## src/rtl/cpu19_pkg.sv

```systemverilog
// Shared definitions for the 19-bit accumulator CPU: widths, ALU op indices, op vector.
package cpu19_pkg;

  localparam int unsigned WORD_W   = 19;
  localparam int unsigned ADDR_W   = 12;
  localparam int unsigned OP_N     = 14;
  localparam int unsigned OP_IDX_W = 4;

  // ALU operation index, listed in strobe priority order (highest first)
  typedef enum logic [OP_IDX_W-1:0] {
    OP_ADD = 4'd0,
    OP_SUB = 4'd1,
    OP_MUL = 4'd2,
    OP_DIV = 4'd3,
    OP_AND = 4'd4,
    OP_OR  = 4'd5,
    OP_XOR = 4'd6,
    OP_NOT = 4'd7,
    OP_INC = 4'd8,
    OP_DEC = 4'd9,
    OP_FFT = 4'd10,
    OP_ENC = 4'd11,
    OP_DNC = 4'd12,
    OP_TNF = 4'd13
  } op_idx_e;

  // One bit per operation strobe, bit position equals op_idx_e value
  typedef logic [OP_N-1:0] op_vec_t;

endpackage

```

## src/rtl/cpu19_alu_core.sv

```systemverilog
// Combinational ALU datapath: result and overflow for one selected operation.
module cpu19_alu_core
  import cpu19_pkg::*;
#(
  parameter int unsigned WIDTH = WORD_W
) (
  input  logic [WIDTH-1:0] ac_i,
  input  logic [WIDTH-1:0] dr_i,
  input  op_idx_e          op_i,
  output logic [WIDTH-1:0] res_c_o,
  output logic             ovf_c_o
);

  localparam int unsigned EXT_W  = WIDTH + 1;
  localparam int unsigned PROD_W = 2 * WIDTH;

  logic [EXT_W-1:0]  sum;
  logic [EXT_W-1:0]  diff;
  logic [PROD_W-1:0] prod;
  logic [WIDTH-1:0]  divisor;
  logic [WIDTH-1:0]  quot;
  logic [WIDTH-1:0]  rev;
  logic [WIDTH-1:0]  mix;
  logic              dr_zero;

  // Top bit of the extended sum is the carry; of the extended difference, the borrow
  assign sum     = EXT_W'(ac_i) + EXT_W'(dr_i);
  assign diff    = EXT_W'(ac_i) - EXT_W'(dr_i);
  assign prod    = PROD_W'(ac_i) * PROD_W'(dr_i);
  // Substitute a divisor of 1 so the divider never sees zero; result is overridden below
  assign dr_zero = (dr_i == '0);
  assign divisor = dr_zero ? WIDTH'(1) : dr_i;
  assign quot    = ac_i / divisor;
  assign mix     = ac_i ^ dr_i;

  // Bit-reverse of AC
  always_comb begin
    rev = '0;
    for (int i = 0; i < int'(WIDTH); i++) begin
      rev[i] = ac_i[int'(WIDTH) - 1 - i];
    end
  end

  // Operation select
  always_comb begin
    res_c_o = '0;
    ovf_c_o = 1'b0;
    case (op_i)
      OP_ADD: begin
        res_c_o = sum[WIDTH-1:0];
        ovf_c_o = sum[WIDTH];
      end
      OP_SUB: begin
        res_c_o = diff[WIDTH-1:0];
        ovf_c_o = diff[WIDTH];
      end
      OP_MUL: begin
        res_c_o = prod[WIDTH-1:0];
        ovf_c_o = |prod[PROD_W-1:WIDTH];
      end
      OP_DIV: begin
        res_c_o = dr_zero ? '1 : quot;
        ovf_c_o = dr_zero;
      end
      OP_AND: res_c_o = ac_i & dr_i;
      OP_OR:  res_c_o = ac_i | dr_i;
      OP_XOR: res_c_o = mix;
      OP_NOT: res_c_o = ~ac_i;
      OP_INC: begin
        res_c_o = ac_i + WIDTH'(1);
        ovf_c_o = &ac_i;
      end
      OP_DEC: begin
        res_c_o = ac_i - WIDTH'(1);
        ovf_c_o = ~|ac_i;
      end
      OP_FFT: res_c_o = rev;
      // Encrypt: rotate left by one after mixing with DR
      OP_ENC: res_c_o = {mix[WIDTH-2:0], mix[WIDTH-1]};
      // Decrypt: undo the rotate first, then unmix with DR
      OP_DNC: res_c_o = {ac_i[0], ac_i[WIDTH-1:1]} ^ dr_i;
      OP_TNF: res_c_o = dr_i;
      default: begin
        res_c_o = '0;
        ovf_c_o = 1'b0;
      end
    endcase
  end

endmodule

```

## src/rtl/cpu19_alu_unit.sv

```systemverilog
// Registered ALU: priority-selects one op strobe, holds when idle, sync clear.
module cpu19_alu_unit
  import cpu19_pkg::*;
#(
  parameter int unsigned WIDTH = WORD_W
) (
  input  logic             CLK,
  input  logic             CLR,
  input  logic [WIDTH-1:0] AC,
  input  logic [WIDTH-1:0] DR,
  input  logic             ADD,
  input  logic             SUB,
  input  logic             MUL,
  input  logic             DIV,
  input  logic             AND,
  input  logic             OR,
  input  logic             XOR,
  input  logic             NOT,
  input  logic             INC,
  input  logic             DEC,
  input  logic             FFT,
  input  logic             ENC,
  input  logic             DNC,
  input  logic             TNF,
  output logic [WIDTH-1:0] ALU_OP,
  output logic             OVF_FLAG
);

  op_vec_t          op_vec;
  op_idx_e          op_sel;
  logic             any_op;
  logic [WIDTH-1:0] res_d;
  logic             ovf_d;
  logic [WIDTH-1:0] alu_op_q;
  logic             ovf_q;

  assign op_vec = {TNF, DNC, ENC, FFT, DEC, INC, NOT, XOR, OR, AND, DIV, MUL, SUB, ADD};
  assign any_op = |op_vec;

  // Priority encoder: lowest set bit (ADD side) wins
  always_comb begin
    op_sel = OP_ADD;
    for (int i = int'(OP_N) - 1; i >= 0; i--) begin
      if (op_vec[i]) begin
        op_sel = op_idx_e'(OP_IDX_W'(i));
      end
    end
  end

  cpu19_alu_core #(
    .WIDTH (WIDTH)
  ) u_core (
    .ac_i    (AC),
    .dr_i    (DR),
    .op_i    (op_sel),
    .res_c_o (res_d),
    .ovf_c_o (ovf_d)
  );

  // Output registers: clear dominates, load on any strobe, otherwise hold
  always_ff @(posedge CLK) begin
    if (CLR) begin
      alu_op_q <= '0;
      ovf_q    <= 1'b0;
    end else if (any_op) begin
      alu_op_q <= res_d;
      ovf_q    <= ovf_d;
    end
  end

  assign ALU_OP   = alu_op_q;
  assign OVF_FLAG = ovf_q;

endmodule

```

## config.mk

```make
export PLATFORM = ihp-sg13g2
export DESIGN_NAME = cpu19_alu_unit
export DESIGN_NICKNAME = d
export VERILOG_FILES = /design/src/rtl/cpu19_pkg.sv /design/src/rtl/cpu19_alu_core.sv /design/src/rtl/cpu19_alu_unit.sv
export SDC_FILE = /design/constraint.sdc
export NUM_CORES = 2
export LEC_CHECK = 0
export BUFFER_PORTS_ARGS = -buffer_cell sg13g2_buf_2
export CAP_MARGIN = 0
export CELL_PAD_IN_SITES_DETAIL_PLACEMENT = 0
export CELL_PAD_IN_SITES_GLOBAL_PLACEMENT = 1
export CORE_ASPECT_RATIO = 1.5
export CORE_MARGIN = 30
export CORE_UTILIZATION = 46
export DETAILED_ROUTE_END_ITERATION = 8
export PLACE_DENSITY = 0.91
export SYNTH_ARGS = -nofsm -noshare
export SYNTH_HDL_FRONTEND = slang
export SYNTH_SLANG_ARGS = --single-unit
```

## constraint.sdc

```tcl
create_clock -name CLK -period 21.9 [get_ports CLK]
set_input_delay 3.285 -clock CLK [delete_from_list [all_inputs] [get_ports CLK]]
set_output_delay 3.285 -clock CLK [all_outputs]
set_load 0.005 [all_outputs]
```

After elaboration in Yosys (flattened, before gate mapping)
Index checks and enable logic that the tools add are counted.
{ "word_totals": {"elab_cells": 51, "output_inout_bits": 20, "reg_bits": 20, "input_bits": 54} }
{ "op_classes": {"bitwise": 5, "muxes": 18, "n_eq_ne": 13, "n_div": 1, "mul": 1, "reduce_logical": 7, "addsub": 4} }
{ "ops": {"columns": ["operator", "count"], "rows": [
  ["$pmux W19 S14", 1],
  ["$mux W4", 14],
  ["$mul A19 B19 Y38", 1],
  ["$mux W19", 2],
  ["$reduce_or A19 Y1", 2],
  ["$xor A19 B19 Y19", 2],
  ["$eq A4 B4 Y1 const B", 6],
  ["$add A19 B19 Y20", 1],
  ["$sub A19 B19 Y20", 1],
  ["$add A19 B1 Y19 const B", 1],
  ["$and A19 B19 Y19", 1],
  ["$div A19 B19 Y19", 1],
  ["$logic_not A19 Y1", 1],
  ["$not A19 Y19", 1],
  ["$or A19 B19 Y19", 1],
  ["$reduce_and A19 Y1", 1],
  ["$sub A19 B1 Y19 const B", 1],
  ["$eq A4 B3 Y1 const B", 4],
  ["$reduce_or A14 Y1", 1],
  ["$eq A4 B2 Y1 const B", 2],
  ["$pmux W1 S6", 1],
  ["$eq A4 B1 Y1 const B", 1],
  ["$logic_not A4 Y1", 1],
  ["$logic_not A1 Y1", 1]
]} }

Logic depth before layout (Yosys ltp)
{ "depth": {"ltp_word": 16, "ltp_mapped": 191, "mapped_depth_nobuf": 122} }

Hierarchy
Synthesis repeated with hierarchy kept, for this count alone.
{ "hier_totals": {"hier_cells": 5904, "area_unflattened_um2": 60921.4} }
{ "by_module_without_submodules": {"columns": ["mod", "cells_per_inst", "seq_area_each_um2", "area_each_um2", "n_inst"], "rows": [
  ["cpu19_alu_core", 5787, 0.0, 58885.6, 1],
  ["cpu19_alu_unit", 117, 979.8, 2035.8, 1]
]} }

Worst setup path before layout
OpenSTA, ideal clock, no wires.
{ "synth_timing": {"kind": "input-to-reg", "from": "input port DR[15]", "to": "register alu_op_q[0] (netlist: ALU_OP[0])", "arrival_time_ns": 21.753, "required_ns": 21.761, "n_path_buf": 59, "cell_stages": 181, "slack_ns": 0.008, "setup_ns": 0.139, "cell_sequence": "buf_8 nor4_2 buf_8 and4_1 buf_4 nand2_2 a21o_1 buf_2 a22oi_1 buf_2 or2_1 buf_4 a21oi_1 o21ai_1 buf_4 and3_1 buf_1 a21o_1 (+145 left out) a21o_1 a22oi_1 o21ai_1 buf_4 buf_16 a21oi_2 o21ai_1 nand4_1 o21ai_1 a21o_2 a21oi_2 o21ai_1 a21oi_1 o21ai_1 o21ai_1 a21oi_1 nand2_1 a221oi_1"} }
{ "synth_between": {"elab_chain_len": 5} }
{ "synth_lines": {"columns": ["item", "line", "text"], "rows": [
  ["start, declared", "cpu19_alu_unit.sv:10", "input logic [WIDTH-1:0] DR,"],
  ["$logic_not A19 Y1", "cpu19_alu_core.sv:31", "assign dr_zero = (dr_i == '0);"],
  ["$mux W19", "cpu19_alu_core.sv:32", "assign divisor = dr_zero ? WIDTH'(1) : dr_i;"],
  ["$div A19 B19 Y19", "cpu19_alu_core.sv:33", "assign quot = ac_i / divisor;"],
  ["$mux W19 (*)", "cpu19_alu_core.sv:62", "res_c_o = dr_zero ? '1 : quot;"],
  ["$pmux W19 S14 (*)", "cpu19_alu_core.sv:48", "case (op_i)"],
  ["end signal, assigned", "cpu19_alu_unit.sv:66", "alu_op_q <= res_d;"],
  ["end, declared", "cpu19_alu_unit.sv:34", "logic [WIDTH-1:0] alu_op_q;"]
]} }
Every way passes the cells marked *; elsewhere a longest branch is shown, timed or not.
A chain may end at the register's enable or synchronous reset.

Final worst setup path
Same ends and word-level chain as after synthesis.

==> flow_summary.ini <==
[logic_synthesis]
ys_ff_latch = 20
synth_area_per_cell_um2 = 10.2
synth_top_area_cell = xnor2_1
ys_seq_area_share_pct = 1.53
synth_cell_types = 43
synthDominantCellAreaShare_pct = 15.8
syn_inst = 6255
synth-warning-count = 1
ys.flop_type = dfrbpq_1
synth_area_leaders = xnor2_1 16%, nand2_1 10%, o21ai_1 8.5%
netlist_area_um2 = 64000

[finish]
seqCellArea_um2 = 980
multiInputGateArea_um2 = 54600
fin_cells = 7479
num-nets-final = 7535
syn_to_final_growth_pct = 13.2
drive_gt1_share_pct = 6.40
diodes = 0
post-route-cell-area_um2 = 72400
fillers = 8546

[drt]
ant_nets = 0
avgRoutedWirePerCell_um = 28.2
drcViolationCount = 0
dr_total_vias = 51100
wirelength_mm = 211
drt_iter0_markers = 5573
dr.pass1.iters = 7
vias_per_cell = 6.84

[clocking]
cts_sinks = 20
cts-root-buf = buf_16
htreeDepth = 2
cts_buffers = 5
cts.path.max_buffers = 2
clkTransAtPathRegs_ns = 0.03
clock_latency_ns = 0.15
cts_tree = done

[global_routing]
grt.overflow.total = 0
grt_pass1_wl_mm = 307
grt_pass1_vias = 43600
grt_util_all_layers_pct = 13.7
antenna_found_initial = 0
grt_max_degree = 9

[die]
die_w_um = 365
taps = 0
initial_utilization_pct = 46.4
coreArea_um2 = 138000
dieArea_um2 = 188000
io_pins = 74
placement_rows = 120
fp.dieH_um = 517

[timing]
clock_skew_ns = 0
hold-worst-slack_ns = 0.306
period_needed_ns = 23.36
fin_crit_sh_pct = 107
drv_fanout = 0
worst_pin_slew_ns = 0.852
relSlewSlack_pct = 66.0
setup_viol = 3
max_freq_mhz = 42.8
setup_ws_ns = -1.46
final-hold-violation-count = 0
finalMaxSlewViolations = 0
rsz0062_at_grt = yes

[placement]
gp_congestion = 0.641
dpl_cell_area_um2 = 69600
place_ws_ns = -1.35
placedCellCount = 7239
place_hpwl_mm = 178
port_buffers = 73

[power]
ir_drop_mv = 1.64
p_per_area_nw_per_um2 = 27.7
leakage_nw = 4370

[setup_path]
reg2reg_depth = 2
worst_path_max_delay_cell = or4_1
critical-path-max-stage-delay_ns = 0.28
crit_type = in -> reg
cp.required_ns = 21.91
crit_top_cell = a221oi_1
critPathMaxFanout = 6
worstPathArrival_ns = 23.36
cp-start-kind = primary input
cp-end-kind = register

[outcome]
violations = negative setup slack
status = finished with violations

[worst_hold_path]
hold_path_depth = 2
hp-class = reg -> reg

[run]
max_cap_violations = 0
## synth_stat cells (93+ instances only)
| library cell | n |
|---|---|
| nand3_1 | 176 |
| inv_1 | 170 |
| xnor2_1 | 698 |
| o21ai_1 | 598 |
| nor4_1 | 93 |
| nand2_1 | 922 |
| a21oi_1 | 435 |
| a221oi_1 | 201 |
| buf_1 | 395 |
| nor3_1 | 158 |
| or2_1 | 150 |
| buf_4 | 152 |
| a22oi_1 | 138 |
| buf_2 | 161 |
| nand4_1 | 113 |
| nor2_1 | 582 |
| and2_1 | 193 |
| a21o_1 | 144 |
| xor2_1 | 188 |
| nand2b_1 | 123 |
## registers in the layout, summed over array words and instances (netlist names)
register  cells
OVF_FLAG      1
ALU_OP       19
## power by group
group | internal (mW) | switching, mW | total [mW]
sequential | 0.0605 | 0.00356 | 0.0641
clock | 0.0334 | 0.0177 | 0.0545
combinational | 0.763 | 1.12 | 1.89
total | 0.857 | 1.15 | 2.01
## worst max-delay path: cells and delay by family
family,cells,cell delay [ns]
xor+xnor,1,0.14
buf+inv,36,4.00
simple gates,40,5.36
compound gates,75,10.01
mux,3,0.55
## kinds of logic after synthesis
group,synth area share [%]
AND/OR/NAND/NOR,38.0
multiplexers,1.59
buffers and inverters,13.7
other,0.0113
XOR/XNOR,20.1
AO/OA/AOI/OAI,25.0
flip-flops,1.53
## area by class of cell
class / count / area share, %
inverter: 173 / 1.31
multi-input combinational: 5301 / 75.4
tie: 20 / 0.200
sequential: 20 / 1.35
clock buffer: 5 / 0.313
timing repair buffer: 1960 / 21.4
## worst paths after layout
check        startpoint    endpoint  slack (ns)
max              DR[15]   ALU_OP[0]       -1.46
min          ALU_OP[12]  ALU_OP[12]        0.31
max reg2reg   ALU_OP[0]   ALU_OP[0]       21.29
min reg2reg  ALU_OP[12]  ALU_OP[12]        0.31
## cells in the final DEF (no fill, tap or decap), drive strengths merged
master  netlist  routed
a21o        148     148
a21oi       456     456
a221oi      201     201
a22oi       138     138
and2        193     193
and3         53      53
and4         40      40
buf         760    1965
dfrbpq       20      20
inv         173     173
mux2         54      54
mux4          1       1
nand2       934     934
nand2b      125     125
nand3       176     176
nand3b       30      30
nand4       113     113
nor2        595     595
nor2b        66      66
nor3        174     174
nor4        104     104
o21ai       598     598
or2         150     150
or3          38      38
or4          28      28
tiehi         1      20
xnor2       698     698
xor2        188     188
## per-layer routing
layer   track usage [%]  wire length (um)
Metal2             34.2             90200
Metal3             16.4             70400
Metal4             6.31             48300
Metal5            0.232              2270
## through the flow
step                      power [mW]  utilization, %  TNS (ns)
final                           2.01            52.6     -3.81
after global routing            2.17            52.6     -7.51
after CTS                       1.94            51.3    -0.440
after detailed placement        1.86            50.5     -2.30
after global placement          1.81            50.5    -0.825
after floorplan                 1.42               -         0
## timing repair
action,4_1_cts,5_1_grt
setup buffers,102,150
cloned,0,0
gates resized for setup,41,128
endpoints found under the setup margin,3,4
hold endpoints to repair,0,0
pin swaps,119,242
hold buffers,0,0
(Power assumes the default switching activity.)
